==> config.mk <==
export PLATFORM = ihp-sg13g2
export DESIGN_NAME = wb_burst_master_flat
export DESIGN_NICKNAME = d
export VERILOG_FILES = /design/src/rtl/wb_pkg.sv /design/src/rtl/wb_burst_master_if.sv /design/src/rtl/wb_watchdog.sv /design/src/rtl/wb_burst_master.sv /design/src/flat_wrapper.sv
export SDC_FILE = /design/constraint.sdc
export NUM_CORES = 1
export LEC_CHECK = 0
export BUFFER_PORTS_ARGS = -buffer_cell sg13g2_buf_2
export CAP_MARGIN = 20
export CORE_UTILIZATION = 55
export DETAILED_ROUTE_END_ITERATION = 10
export GPL_TIMING_DRIVEN = 1
export PLACE_DENSITY = 0.86
export SETUP_SLACK_MARGIN = 0.4
export SKIP_LAST_GASP = 1
export SLEW_MARGIN = 25
export SYNTH_ARGS = -nofsm -noshare
export SYNTH_HDL_FRONTEND = slang
export SYNTH_SLANG_ARGS = --single-unit
==> constraint.sdc <==
create_clock -name clk_i -period 3.57 [get_ports clk_i]
set_input_delay 0.357 -clock clk_i [delete_from_list [all_inputs] [get_ports clk_i]]
set_output_delay 0.357 -clock clk_i [all_outputs]
set_load 0.05 [all_outputs]
==> src/rtl/wb_pkg.sv <==
// Shared types and encodings for the Wishbone burst master.
package wb_pkg;

   typedef enum logic [1:0] {
      IDLE    = 2'd0,
      WDATA   = 2'd1,
      BUS     = 2'd2,
      BACKOFF = 2'd3
   } state_t;

   typedef enum logic [1:0] {
      ST_OK        = 2'b00,
      ST_BUS_ERR   = 2'b01,
      ST_RETRY_EXH = 2'b10,
      ST_TIMEOUT   = 2'b11
   } status_t;

   localparam logic [2:0] CTI_CLASSIC = 3'b000;
   localparam logic [2:0] CTI_INCR    = 3'b010;
   localparam logic [2:0] CTI_EOB     = 3'b111;
   localparam logic [1:0] BTE_LINEAR  = 2'b00;

   // Cycle type for a beat that is about to be strobed.
   function automatic logic [2:0] cti_for(input logic last);
      return last ? CTI_EOB : CTI_INCR;
   endfunction

endpackage

==> src/rtl/wb_burst_master_if.sv <==
// Wishbone B4 classic bus bundle between the burst master and the interconnect.
interface wb_burst_master_if #(
   parameter int unsigned ADDR_WIDTH = 32,
   parameter int unsigned DATA_WIDTH = 32
);
   logic [DATA_WIDTH-1:0]   DAT_I;
   logic [ADDR_WIDTH-1:0]   ADR_O;
   logic [DATA_WIDTH-1:0]   DAT_O;
   logic                    WE_O;
   logic [DATA_WIDTH/8-1:0] SEL_O;
   logic                    STB_O;
   logic                    CYC_O;
   logic [2:0]              CTI_O;
   logic [1:0]              BTE_O;
   logic                    ACK_I;
   logic                    ERR_I;
   logic                    RTY_I;

   modport master (
      input  DAT_I, ACK_I, ERR_I, RTY_I,
      output ADR_O, DAT_O, WE_O, SEL_O, STB_O, CYC_O, CTI_O, BTE_O
   );

   modport slave (
      output DAT_I, ACK_I, ERR_I, RTY_I,
      input  ADR_O, DAT_O, WE_O, SEL_O, STB_O, CYC_O, CTI_O, BTE_O
   );
endinterface

==> src/rtl/wb_watchdog.sv <==
// Loadable up-counter; o_expired_c flags the enabled cycle on which it reaches LIMIT.
module wb_watchdog #(
   parameter  int unsigned LIMIT = 255,
   localparam int unsigned CNT_W = $clog2(LIMIT + 1)
) (
   input  logic             clk_i,
   input  logic             rst_i,
   input  logic             i_clr,
   input  logic             i_load,
   input  logic [CNT_W-1:0] i_load_val,
   input  logic             i_en,
   output logic             o_expired_c
);

   logic [CNT_W-1:0] r_cnt;

   always_ff @(posedge clk_i) begin
      if (rst_i)       r_cnt <= '0;
      else if (i_clr)  r_cnt <= '0;
      else if (i_load) r_cnt <= i_load_val;
      else if (i_en)   r_cnt <= r_cnt + CNT_W'(1);
   end

   assign o_expired_c = i_en && (r_cnt == CNT_W'(LIMIT - 1));

endmodule

==> src/rtl/wb_burst_master.sv <==
// Wishbone B4 classic burst master: request-side handshake in, retried/timed bus cycles out.
module wb_burst_master
   import wb_pkg::*;
#(
   parameter int unsigned ADDR_WIDTH     = 32,
   parameter int unsigned DATA_WIDTH     = 32,
   parameter int unsigned MAX_BURST      = 8,
   parameter int unsigned MAX_RETRY      = 3,
   parameter int unsigned BACKOFF_CYCLES = 4,
   parameter int unsigned TIMEOUT_CYCLES = 255
) (
   input  logic                         clk_i,
   input  logic                         rst_i,
   input  logic                         req_valid_i,
   output logic                         req_ready_o,
   input  logic                         req_we_i,
   input  logic [ADDR_WIDTH-1:0]        req_addr_i,
   input  logic [DATA_WIDTH/8-1:0]      req_sel_i,
   input  logic [$clog2(MAX_BURST)-1:0] req_len_i,
   input  logic [DATA_WIDTH-1:0]        wdata_i,
   input  logic                         wdata_valid_i,
   output logic                         wdata_ready_o,
   output logic [DATA_WIDTH-1:0]        rdata_o,
   output logic                         rdata_valid_o,
   output logic                         done_o,
   output logic [1:0]                   status_o,
   wb_burst_master_if.master            wb
);

   localparam int unsigned LEN_W = $clog2(MAX_BURST);
   localparam int unsigned SEL_W = DATA_WIDTH / 8;
   localparam int unsigned RTY_W = $clog2(MAX_RETRY + 2);

   state_t                r_state, w_ns;
   status_t               r_status, w_status;
   logic                  r_we, w_we;
   logic [LEN_W-1:0]      r_len, w_len, r_beat, w_beat;
   logic [RTY_W-1:0]      r_retry, w_retry;
   logic [ADDR_WIDTH-1:0] r_adr, w_adr;
   logic [DATA_WIDTH-1:0] r_dat, w_dat, r_rdata, w_rdata;
   logic [SEL_W-1:0]      r_sel, w_sel;
   logic [2:0]            r_cti, w_cti;
   logic                  r_stb, w_stb, r_cyc, w_cyc;
   logic                  r_req_ready, w_req_ready, r_wdata_ready, w_wdata_ready;
   logic                  r_rdata_valid, w_rdata_valid, r_done, w_done;
   logic                  w_tmo_clr, w_tmo_exp, w_bo_load, w_bo_exp;

   wb_watchdog #(.LIMIT(TIMEOUT_CYCLES)) u_tmo (
      .clk_i       (clk_i),
      .rst_i       (rst_i),
      .i_clr       (w_tmo_clr),
      .i_load      (1'b0),
      .i_load_val  ('0),
      .i_en        (r_state == BUS),
      .o_expired_c (w_tmo_exp)
   );

   wb_watchdog #(.LIMIT(BACKOFF_CYCLES)) u_bo (
      .clk_i       (clk_i),
      .rst_i       (rst_i),
      .i_clr       (1'b0),
      .i_load      (w_bo_load),
      .i_load_val  ('0),
      .i_en        (r_state == BACKOFF),
      .o_expired_c (w_bo_exp)
   );

   always_ff @(posedge clk_i) begin
      if (rst_i) begin
         r_state       <= IDLE;
         r_status      <= ST_OK;
         r_we          <= 1'b0;
         r_len         <= '0;
         r_beat        <= '0;
         r_retry       <= '0;
         r_adr         <= '0;
         r_dat         <= '0;
         r_rdata       <= '0;
         r_sel         <= '0;
         r_cti         <= CTI_CLASSIC;
         r_stb         <= 1'b0;
         r_cyc         <= 1'b0;
         r_req_ready   <= 1'b0;
         r_wdata_ready <= 1'b0;
         r_rdata_valid <= 1'b0;
         r_done        <= 1'b0;
      end else begin
         r_state       <= w_ns;
         r_status      <= w_status;
         r_we          <= w_we;
         r_len         <= w_len;
         r_beat        <= w_beat;
         r_retry       <= w_retry;
         r_adr         <= w_adr;
         r_dat         <= w_dat;
         r_rdata       <= w_rdata;
         r_sel         <= w_sel;
         r_cti         <= w_cti;
         r_stb         <= w_stb;
         r_cyc         <= w_cyc;
         r_req_ready   <= w_req_ready;
         r_wdata_ready <= w_wdata_ready;
         r_rdata_valid <= w_rdata_valid;
         r_done        <= w_done;
      end
   end

   // Next state and next value of every registered output.
   always_comb begin
      w_ns          = r_state;
      w_status      = r_status;
      w_we          = r_we;
      w_len         = r_len;
      w_beat        = r_beat;
      w_retry       = r_retry;
      w_adr         = r_adr;
      w_dat         = r_dat;
      w_rdata       = r_rdata;
      w_sel         = r_sel;
      w_cti         = r_cti;
      w_stb         = r_stb;
      w_cyc         = r_cyc;
      w_rdata_valid = 1'b0;
      w_done        = 1'b0;
      w_tmo_clr     = 1'b0;
      w_bo_load     = 1'b0;

      unique case (r_state)
         IDLE: begin
            if (req_valid_i && r_req_ready) begin
               w_we      = req_we_i;
               w_adr     = req_addr_i;
               w_sel     = req_sel_i;
               w_len     = req_len_i;
               w_beat    = '0;
               w_retry   = '0;
               w_tmo_clr = 1'b1;
               if (req_we_i) begin
                  w_ns  = WDATA;
                  w_stb = 1'b0;
                  w_cti = CTI_CLASSIC;
               end else begin
                  w_ns  = BUS;
                  w_cyc = 1'b1;
                  w_stb = 1'b1;
                  w_cti = cti_for(req_len_i == '0);
               end
            end
         end
         WDATA: begin
            if (wdata_valid_i && r_wdata_ready) begin
               w_dat = wdata_i;
               w_ns  = BUS;
               w_cyc = 1'b1;
               w_stb = 1'b1;
               w_cti = cti_for(r_beat == r_len);
            end
         end
         BUS: begin
            if (wb.ERR_I || wb.RTY_I) begin
               w_cyc     = 1'b0;
               w_stb     = 1'b0;
               w_cti     = CTI_CLASSIC;
               w_tmo_clr = 1'b1;
               if (wb.ERR_I) begin
                  w_done   = 1'b1;
                  w_status = ST_BUS_ERR;
                  w_ns     = IDLE;
               end else begin
                  w_retry = r_retry + RTY_W'(1);
                  if (w_retry == RTY_W'(MAX_RETRY + 1)) begin
                     w_done   = 1'b1;
                     w_status = ST_RETRY_EXH;
                     w_ns     = IDLE;
                  end else begin
                     w_bo_load = 1'b1;
                     w_ns      = BACKOFF;
                  end
               end
            end else if (wb.ACK_I) begin
               w_tmo_clr = 1'b1;
               if (!r_we) begin
                  w_rdata       = wb.DAT_I;
                  w_rdata_valid = 1'b1;
               end
               if (r_beat == r_len) begin
                  w_cyc    = 1'b0;
                  w_stb    = 1'b0;
                  w_cti    = CTI_CLASSIC;
                  w_done   = 1'b1;
                  w_status = ST_OK;
                  w_ns     = IDLE;
               end else begin
                  w_adr   = r_adr + ADDR_WIDTH'(SEL_W);
                  w_beat  = r_beat + LEN_W'(1);
                  w_retry = '0;
                  if (r_we) begin
                     w_stb = 1'b0;
                     w_cti = CTI_CLASSIC;
                     w_ns  = WDATA;
                  end else begin
                     w_cti = cti_for(w_beat == r_len);
                  end
               end
            end else if (w_tmo_exp) begin
               w_cyc    = 1'b0;
               w_stb    = 1'b0;
               w_cti    = CTI_CLASSIC;
               w_done   = 1'b1;
               w_status = ST_TIMEOUT;
               w_ns     = IDLE;
            end
         end
         BACKOFF: begin
            // Reissue the same beat; address, data and sel were never touched.
            if (w_bo_exp) begin
               w_ns  = BUS;
               w_cyc = 1'b1;
               w_stb = 1'b1;
               w_cti = cti_for(r_beat == r_len);
            end
         end
         default: w_ns = IDLE;
      endcase

      w_req_ready   = (w_ns == IDLE);
      w_wdata_ready = (w_ns == WDATA);
   end

   assign req_ready_o   = r_req_ready;
   assign wdata_ready_o = r_wdata_ready;
   assign rdata_o       = r_rdata;
   assign rdata_valid_o = r_rdata_valid;
   assign done_o        = r_done;
   assign status_o      = r_status;
   assign wb.ADR_O      = r_adr;
   assign wb.DAT_O      = r_dat;
   assign wb.WE_O       = r_we;
   assign wb.SEL_O      = r_sel;
   assign wb.STB_O      = r_stb;
   assign wb.CYC_O      = r_cyc;
   assign wb.CTI_O      = r_cti;
   assign wb.BTE_O      = BTE_LINEAR;

endmodule

==> src/flat_wrapper.sv <==
// flat-port wrapper written by rule: the top's interface ports become plain ports
module wb_burst_master_flat import wb_pkg::*;
#(
   parameter int unsigned ADDR_WIDTH     = 32,
   parameter int unsigned DATA_WIDTH     = 32,
   parameter int unsigned MAX_BURST      = 8,
   parameter int unsigned MAX_RETRY      = 3,
   parameter int unsigned BACKOFF_CYCLES = 4,
   parameter int unsigned TIMEOUT_CYCLES = 255
)
  (clk_i, rst_i, req_valid_i, req_ready_o, req_we_i, req_addr_i, req_sel_i, req_len_i, wdata_i, wdata_valid_i, wdata_ready_o, rdata_o, rdata_valid_o, done_o, status_o, wb_DAT_I, wb_ACK_I, wb_ERR_I, wb_RTY_I, wb_ADR_O, wb_DAT_O, wb_WE_O, wb_SEL_O, wb_STB_O, wb_CYC_O, wb_CTI_O, wb_BTE_O);
  wb_burst_master_if #(.ADDR_WIDTH(ADDR_WIDTH), .DATA_WIDTH(DATA_WIDTH)) wb_i ();
  input  logic clk_i;
  input  logic rst_i;
  input  logic req_valid_i;
  output logic req_ready_o;
  input  logic req_we_i;
  input  logic [ADDR_WIDTH-1:0] req_addr_i;
  input  logic [DATA_WIDTH/8-1:0] req_sel_i;
  input  logic [$clog2(MAX_BURST)-1:0] req_len_i;
  input  logic [DATA_WIDTH-1:0] wdata_i;
  input  logic wdata_valid_i;
  output logic wdata_ready_o;
  output logic [DATA_WIDTH-1:0] rdata_o;
  output logic rdata_valid_o;
  output logic done_o;
  output logic [1:0] status_o;
  input wire logic [$bits(wb_i.DAT_I)-1:0] wb_DAT_I;
  input wire logic [$bits(wb_i.ACK_I)-1:0] wb_ACK_I;
  input wire logic [$bits(wb_i.ERR_I)-1:0] wb_ERR_I;
  input wire logic [$bits(wb_i.RTY_I)-1:0] wb_RTY_I;
  output wire logic [$bits(wb_i.ADR_O)-1:0] wb_ADR_O;
  output wire logic [$bits(wb_i.DAT_O)-1:0] wb_DAT_O;
  output wire logic [$bits(wb_i.WE_O)-1:0] wb_WE_O;
  output wire logic [$bits(wb_i.SEL_O)-1:0] wb_SEL_O;
  output wire logic [$bits(wb_i.STB_O)-1:0] wb_STB_O;
  output wire logic [$bits(wb_i.CYC_O)-1:0] wb_CYC_O;
  output wire logic [$bits(wb_i.CTI_O)-1:0] wb_CTI_O;
  output wire logic [$bits(wb_i.BTE_O)-1:0] wb_BTE_O;
  assign wb_i.DAT_I = wb_DAT_I;
  assign wb_i.ACK_I = wb_ACK_I;
  assign wb_i.ERR_I = wb_ERR_I;
  assign wb_i.RTY_I = wb_RTY_I;
  assign wb_ADR_O = wb_i.ADR_O;
  assign wb_DAT_O = wb_i.DAT_O;
  assign wb_WE_O = wb_i.WE_O;
  assign wb_SEL_O = wb_i.SEL_O;
  assign wb_STB_O = wb_i.STB_O;
  assign wb_CYC_O = wb_i.CYC_O;
  assign wb_CTI_O = wb_i.CTI_O;
  assign wb_BTE_O = wb_i.BTE_O;
  wb_burst_master #(.ADDR_WIDTH(ADDR_WIDTH), .DATA_WIDTH(DATA_WIDTH), .MAX_BURST(MAX_BURST), .MAX_RETRY(MAX_RETRY), .BACKOFF_CYCLES(BACKOFF_CYCLES), .TIMEOUT_CYCLES(TIMEOUT_CYCLES)) u_core (.clk_i(clk_i), .rst_i(rst_i), .req_valid_i(req_valid_i), .req_ready_o(req_ready_o), .req_we_i(req_we_i), .req_addr_i(req_addr_i), .req_sel_i(req_sel_i), .req_len_i(req_len_i), .wdata_i(wdata_i), .wdata_valid_i(wdata_valid_i), .wdata_ready_o(wdata_ready_o), .rdata_o(rdata_o), .rdata_valid_o(rdata_valid_o), .done_o(done_o), .status_o(status_o), .wb(wb_i));
endmodule
* Word-level counts from Yosys, hierarchy flattened
Index checks and enable logic that the tools add are counted.
** Word-level totals
- Output and inout port bits :: 114
- RAM bits :: 0
- Bits in latches :: 0
- Register bits :: 134
- ROM bits :: 0
- Bits of input ports :: 111
- Memories kept :: 0
** Operators by class
- Shift operators :: 0
- Multiplexer cells :: 77
- Multiply operators :: 0
- Reduce and logical (&&, ||, !) cells :: 23
- Equality and inequality tests :: 24
- Divide/modulo/power cells :: 0
- Add/sub/neg operators :: 5
- Order comparisons :: 0
- Bitwise gates (word level) :: 4
** Operator list (number)
- $mux W32 :: 4
- $pmux W32 S2 :: 1
- $mux W3 :: 20
- $mux W2 :: 17
- $add A32 B3 Y32 const B :: 1
- $mux W1 :: 28
- $reduce_and A5 Y1 :: 3
- $pmux W3 S2 :: 2
- $pmux W3 S4 :: 1
- $reduce_and A4 Y1 :: 3
- $add A3 B1 Y3 const B :: 3
- $add A8 B1 Y8 const B :: 1
- $eq A8 B8 Y1 const B :: 1
- $ne A2 B2 Y1 const B :: 4
- $ne A4 B2 Y1 const B :: 2
- $pmux W1 S4 :: 2
- $pmux W2 S4 :: 1
- $eq A3 B3 Y1 :: 2
- $ne A2 B1 Y1 const B :: 3
- $ne A3 B2 Y1 const B :: 2
- $ne A3 B3 Y1 const B :: 2
- $reduce_and A6 Y1 :: 1
- $reduce_or A2 Y1 :: 3
- $ne A5 B2 Y1 const B :: 1
- other kinds (15) :: 25

* Depth between registers and ports, before layout
Gate-level depths: netlist of run 1.
- Word-level depth :: 8
- Gate-level depth with buffers :: 9
- Gate-level depth less buffers :: 5

* By module
A second synthesis of run 1 with hierarchy kept.
** Unflattened totals
- Cell total of the unflattened synthesis :: 833
- Area total of the unflattened synthesis :: 12961.3 um^2
** By module, submodules not included
- wb_burst_master :: cells each 760, instances 1, area each 11827.3 um^2
- wb_watchdog (u_core.u_tmo) :: cells each 54, instances 1, area each 838.3 um^2
- wb_watchdog (u_core.u_bo) :: cells each 19, instances 1, area each 295.7 um^2

* Worst setup path before layout of run 1
Ideal clock, no wire load.
- Kind :: reg-to-reg
- Start :: register u_core.r_adr[14], in the netlist u_core.wb.ADR_O[14]
- End :: register u_core.r_adr[25], in the netlist u_core.wb.ADR_O[25]
- Path buffers :: 0
- Cell stages (with the launch flop) :: 6
- Arrival time :: 1294 ps
- Path slack :: 2159 ps
- Clock period less this slack :: 1411 ps
- Setup time :: 117 ps
- Cell sequence :: dfrbpq_1 > nand4_1 > nor4_2 > nand4_1 > or4_1 > and3_1
** On the way
- Cells in the longest elaborated chain, start to end :: 5
** RTL lines
- start, declared :: RTL line wb_burst_master.sv:39 : logic [ADDR_WIDTH-1:0] r_adr, w_adr;
- start signal, assigned :: RTL line wb_burst_master.sv:94 : r_adr <= w_adr;
- $add A32 B3 Y32 :: RTL line wb_burst_master.sv:194 : w_adr = r_adr + ADDR_WIDTH'(SEL_W);
- $mux W32 :: RTL line wb_burst_master.sv:186 : if (r_beat == r_len) begin
- $mux W32 :: RTL line wb_burst_master.sv:180 : end else if (wb.ACK_I) begin
- $mux W32 :: RTL line wb_burst_master.sv:160 : if (wb.ERR_I || wb.RTY_I) begin
- $pmux W32 S2 :: RTL line wb_burst_master.sv:128 : unique case (r_state)
Every way passes these cells. The select of a mux whose other input is x is not followed.
A chain may end at the register's enable or synchronous reset.

* Worst setup path in the final report of run 1
- Start :: register u_core.r_beat[0]
- End :: register u_core.r_adr[4], in the netlist u_core.wb.ADR_O[4]
** On the way
- Cells in the longest elaborated chain, start to end :: 3
** RTL lines
- start, declared :: RTL line wb_burst_master.sv:37 : logic [LEN_W-1:0] r_len, w_len, r_beat, w_beat;
- start signal, assigned :: RTL line wb_burst_master.sv:92 : r_beat <= w_beat;
- $eq A3 B3 Y1 :: RTL line wb_burst_master.sv:186
- $ne A2 B2 Y1 (no line)
- $reduce_and A5 Y1 (no line)
Every way passes these cells.

==> results.yml, run 1 <==
place:
  io_buffer_count: 222
  place_congestion: 0.571
  hpwlAfterDp_mm: 24.0
synth:
  yosysSeqAreaShare: 0.517
  yosys_register_bits: 133
  number_of_instances_in_the_synthesized_netlist: 813
  syn_area_um2: 12600
  yosysWarnings: 1
  synthesized_area_per_cell_um2: 15.5
  synth.lib_cells_used.distinct: 33
run_status:
  status: "finished with violations"
  violations_in_the_final_reports: "fanout limit"
sta:
  fanout_violations: 1
  rsz0062_at_grt: "false"
  report.final.setup_viol: 0
  finalSetupTns_ns: 0
  layout_worst_path_cycle_share: 0.544
  final_max_slew_viol_count: 0
  fmax_ghz: 0.515
  worst_slew_margin_rel: 0.819
  final.min_clock_period_ns: 1.94
  worstMarginPinSlew_ns: 0.455
  timing_hold_violations_final: 0
  clock_skew_ns: 0.0119
cells_and_area:
  final_layout_size_suffix_gt1_frac: 0.225
  mostFrequentLayoutCells: "222 x sg13g2_buf_2, 177 x sg13g2_nand2_1, 133 x sg13g2_dfrbpq_1, 133 x sg13g2_tiehi, 114 x sg13g2_a21oi_1"
  nFillCells: 953
  mostFrequentLayoutCell: "sg13g2_buf_2"
  diodes: 0
  area_growth_syn_to_layout_pct: 35.8
  num-nets-final: 1337
clock_network:
  clk_pin_slew_ns: 0.02
  tritoncts: "done"
  cts-htree-levels: 5
  insertion_delay_ns: 0.37
  post_cts_resize_count: 0
  cts_inserted_buffers: 49
  cts.hold.buffers_added: 0
  max-clock-path-buffers: 3
  cts-root-buf: "sg13g2_buf_8"
  cts_setup_buffers: 0
  sinks_on_the_clock_net: 133
die:
  core_region_area_um2: 22200
  starting_density_of_the_core: 0.568
  boundaryPins: 225
  dieArea_um2: 34800
  die_height_um: 186
  rows: 39
  die_width_um: 186
  well_tap_count: 0
global_routing:
  grt_pass1_vias: 7070
  groute.layer.metal2.usage: 0.305
  globalRoute.busiestLayer: "Metal2"
  grt_first_pass_wirelength_mm: 47.2
  globalRouteTotalUtil: 0.118
  gr-usage-metal3: 0.177
  global_route.usage.metal4: 0.00180
  antenna_found_initial: 0
  grt_max_degree: 17
  grt.overflow.total: 0
worst_hold_path:
  worstHoldPathCells: 3
  kind_of_path_behind_the_tightest_hold_check: "primary input to flop"
worst_setup_path:
  critical_path.endpoint_type: "flop"
  ff2ff_setup_slack_ns: 1.63
  data_arrival_time_of_the_worst_path_ns: 2.17
  critical_path.startpoint_type: "flop"
  r2r.worst_path.cells: 8
  critPathMaxFanout: 8
  worstPathRequired_ns: 3.80
  critical_path_class: "flop to flop"
detailed_routing:
  total_wirelength_mm: 30.9
  postRouteAntennaNets: 0
  first_iter_violations: 471
  drc: 0
  average_vias_per_placed_instance: 5.71
  drt_pass1_iterations: 5
  detail_route.wl_per_cell_um: 25.2
  via_count: 7014
power_and_ir_drop:
  power.leakage_nw: 434
  power_density_nw_per_um2: 252
  vdd_drop_max_uv: 6610
  total_power_consumption_of_the_routed_design_w: 0.00431
run:
  drv_cap: 0
cell families (layout without fill, tap and decap cells):
family,Yosys count,in the layout,share of synthesized area
AO/OA/AOI/OAI,190,190,0.150
XOR/XNOR,16,16,0.0184
buffers and inverters,90,373,0.0516
flip-flops,133,133,0.517
multiplexers,2,2,0.00288
other,2,135,0.00115
AND/OR/NAND/NOR,380,380,0.259
metal layers:
| layer | vias to the layer above | part of all wire | routed length [um] |
|---|---|---|---|
| Metal1 | 3603 | - | - |
| Metal2 | 3184 | 0.54 | 16600 |
| Metal3 | 217 | 0.42 | 13000 |
| Metal4 | 10 | 0.040 | 1240 |
| Metal5 | - | 0.0035 | 108 |
layout make-up:
cell class	count	area, um2	share of cell area
multi-input cells	588	5430	0.317
clock inverters	5	27.2	0.00159
flip-flops and latches	133	6520	0.380
repair buffers	295	2540	0.148
tie cells	135	980	0.0572
clock buffers	49	1500	0.0878
inverters	24	131	0.00763
synthesized netlist by cell type:
cell	n	share of area
sg13g2_nor4_1	6	0.0052
sg13g2_nand2b_1	8	0.0058
sg13g2_tielo	1	0.00058
sg13g2_nor2b_1	11	0.0079
sg13g2_buf_2	15	0.011
sg13g2_and3_1	12	0.012
sg13g2_nor2_1	48	0.028
sg13g2_and4_1	2	0.0023
sg13g2_nor3_2	2	0.0026
sg13g2_o21ai_1	35	0.025
sg13g2_a21oi_1	114	0.082
sg13g2_xor2_1	11	0.013
sg13g2_buf_4	2	0.0023
sg13g2_inv_1	24	0.010
sg13g2_a22oi_1	9	0.0077
sg13g2_nand3b_1	6	0.0060
sg13g2_nor3_1	23	0.017
sg13g2_a21o_1	10	0.010
sg13g2_or2_1	7	0.0050
sg13g2_tiehi	1	0.00058
sg13g2_dfrbpq_1	133	0.52
sg13g2_nand2_1	177	0.10
sg13g2_and2_1	16	0.012
sg13g2_xnor2_1	5	0.0058
sg13g2_buf_1	49	0.028
sg13g2_mux2_1	2	0.0029
sg13g2_nand2_2	1	0.00086
sg13g2_nand3_1	20	0.014
sg13g2_nor4_2	3	0.0052
sg13g2_a221oi_1	22	0.025
sg13g2_or3_1	5	0.0050
sg13g2_or4_1	2	0.0023
sg13g2_nand4_1	31	0.027
report_power, final:
part | switching, W | internal, W | total [W]
Sequential | 0.0000306 | 0.00208 | 0.00211
Combinational | 0.000211 | 0.000103 | 0.000315
Clock | 0.000554 | 0.00133 | 0.00188
final timing paths:
check,start,end
worst max-delay path,u_core.r_beat[0],u_core.wb.ADR_O[4]
worst min-delay path,wb_DAT_I[0],u_core.rdata_o[0]
worst max register to register,u_core.r_beat[0],u_core.wb.ADR_O[4]
worst min register to register,u_core.wb.STB_O,u_core.wb.STB_O
critical path, stage by stage, from the launching register on:
cell             delay (ns)
sg13g2_dfrbpq_1        0.25
sg13g2_xor2_1          0.14
sg13g2_nand3b_1        0.29
sg13g2_a21oi_1         0.32
sg13g2_buf_1           0.22
sg13g2_buf_1           0.16
sg13g2_buf_1           0.21
sg13g2_o21ai_1         0.11
sg13g2_a21oi_1         0.10
metrics by stage:
step                hold slack (ns)   util  instances  setup slack (ns)  instance area (um2)
global route                  0.133  0.771       1229              1.48                17100
finish                        0.156  0.771       1229              1.63                17100
detailed placement            0.285  0.702       1175              1.67                15600
CTS                           0.142  0.771       1229              1.68                17100
floorplan                     0.268      -        946              2.16                13600
global placement              0.277  0.702       1175              1.73                15600
flip-flops by register name, indices dropped and copies added, names as in the netlist, 2 cells and up:
register,flops
u_core.rdata_o,32
u_core.wb.ADR_O,32
u_core.wb.DAT_O,32
u_core.u_tmo.r_cnt,8
u_core.wb.SEL_O,4
u_core.r_beat,3
u_core.r_len,3
u_core.r_retry,3
u_core.u_bo.r_cnt,3
u_core.r_state,2
u_core.status_o,2
u_core.wb.CTI_O,2
(Power assumes the default switching activity.)
==> run 2: changes to the inputs <==
Settings changed: CORE_UTILIZATION 55 to 53, PLACE_DENSITY 0.86 to 0.83.
Clock period 3.57 ns to 1.9 ns, I/O delays scaled along.
==> results.yml, run 2 (same netlist as run 1, synthesis figures left out) <==
die:
  starting_density_of_the_core: 0.543
  boundaryPins: 225
  dieArea_um2: 35800
  core_region_area_um2: 23200
  rows: 40
  die_width_um: 189
  well_tap_count: 0
  die_height_um: 189
worst_setup_path:
  timing.critical_path.slowest_cell_delay_ns: 0.23
  worstPathRequired_ns: 2.15
  critical_path.endpoint_type: "flop"
  data_arrival_time_of_the_worst_path_ns: 1.70
  ff2ff_setup_slack_ns: 0.45
  crit_chain: "nand2b_2 -> buf_1 -> buf_2 -> nor4_1 -> nand4_1 -> a221oi_1 -> a21o_1"
  critical_path.startpoint_type: "flop"
  worst-path-buf-inv: 2
  critPathMaxFanout: 8
  critical_path_class: "flop to flop"
  worst_path_max_delay_cell: "sg13g2_dfrbpq_1"
  crit_family: "simple AND/OR/NAND/NOR gates"
cells_and_area:
  multiInputGateArea_um2: 5470
  post-route-cell-area_um2: 18400
  nFillCells: 932
  mostFrequentLayoutCell: "sg13g2_buf_2"
  register_area_um2: 6520
  diodes: 0
  post-route-util: 0.793
  final_layout_size_suffix_gt1_frac: 0.237
  area_growth_syn_to_layout_pct: 46.0
  num-nets-final: 1425
  mostFrequentLayoutCells: "246 x sg13g2_buf_2, 176 x sg13g2_nand2_1, 133 x sg13g2_dfrbpq_1, 133 x sg13g2_tiehi, 113 x sg13g2_a21oi_1"
detailed_routing:
  postRouteAntennaNets: 0
  wl_metal2_mm: 19.3
  total_wirelength_mm: 35.2
  first_iter_violations: 590
  via_count: 7634
  wl_metal3_mm: 13.7
  wl_metal4_mm: 2.13
  route.top_layer_used: "Metal5"
  average_vias_per_placed_instance: 5.80
  drc: 0
  detail_route.wl_per_cell_um: 26.7
  drt_pass1_iterations: 7
power_and_ir_drop:
  power.leakage_nw: 445
  power_density_nw_per_um2: 447
  vdd_drop_max_uv: 8230
  total_power_consumption_of_the_routed_design_w: 0.00823
clock_network:
  cts-root-buf: "sg13g2_buf_8"
  tritoncts: "done"
  cts_inserted_buffers: 49
  max-clock-path-buffers: 3
  insertion_delay_ns: 0.36
  clk_pin_slew_ns: 0.03
  sinks_on_the_clock_net: 133
  cts-htree-levels: 5
run_status:
  status: "finished with violations"
  violations_in_the_final_reports: "fanout limit"
place:
  dpl_cell_area_um2: 15700
  io_buffer_count: 222
  hpwlAfterDp_mm: 24.2
  place_congestion: 0.560
global_routing:
  grt.overflow.total: 0
  antenna_found_initial: 0
  grt_first_pass_wirelength_mm: 52.8
  globalRouteTotalUtil: 0.128
  grt_max_degree: 17
  grt_pass1_vias: 7464
sta:
  fmax_ghz: 0.689
  finalSetupTns_ns: 0
  timing_hold_violations_final: 0
  hold_slack_ns: 0.0195
  report.final.setup_viol: 0
  final_max_slew_viol_count: 0
  clock_skew_ns: 0.00516
  worst_slew_margin_rel: 0.876
  fanout_violations: 1
  layout_worst_path_cycle_share: 0.764
  worstMarginPinSlew_ns: 0.312
  final.min_clock_period_ns: 1.45
  rsz0062_at_grt: "true"
run:
  drv_cap: 0
worst_hold_path:
  kind_of_path_behind_the_tightest_hold_check: "primary input to flop"
[run 2: timing repair]
action	4_1_cts	5_1_grt
pin swaps	2	5
hold buffers	58	2
gates resized for setup	5	18
hold endpoints to repair	58	2
setup buffers	7	9
setup endpoints to repair	19	81
[run 2: worst paths after layout]
path                     startpoint                   to  cells past startpoint
setup reg to reg  u_core.r_state[0]  u_core.wb.ADR_O[31]                      7
hold / removal          wb_DAT_I[5]    u_core.rdata_o[5]                      3
setup / recovery  u_core.r_state[0]  u_core.wb.ADR_O[31]                      7
hold reg to reg     u_core.wb.CYC_O      u_core.wb.CYC_O                      2
[run 2: worst register-to-register path: stages, from the launching register on]
cell and delay, ns:
sg13g2_dfrbpq_1 0.23, sg13g2_nand2b_2 0.16, sg13g2_buf_1 0.13, sg13g2_buf_2 0.14, sg13g2_nor4_1 0.23, sg13g2_nand4_1 0.18
sg13g2_a221oi_1 0.16, sg13g2_a21o_1 0.10
[run 2: layout make-up]
type	instances	share of cell area
clock buffers	49	0.0817
clock inverters	5	0.00148
inverters	24	0.00710
multi-input cells	588	0.297
flip-flops and latches	133	0.354
tie cells	135	0.0532
repair buffers	383	0.206
[run 2: per-stage QoR]
stage                     instances  worst slack, ns
after global routing           1317            0.378
after floorplan                 946            0.489
final                          1317            0.449
after CTS                      1306            0.399
after global placement         1187            0.382
after detailed placement       1187            0.318
[run 2: metal layers]
metal,vias to the layer above,global-route usage
Metal5,-,0
Metal4,8,0.00436
Metal3,354,0.176
Metal2,3500,0.355
Metal1,3772,-
[run 2: report_power, final]
part           total, W  switching, W  internal [W]
Clock           0.00357       0.00107       0.00250
Combinational  0.000700      0.000425      0.000275
Sequential      0.00397     0.0000584       0.00391
Total           0.00823       0.00155       0.00668
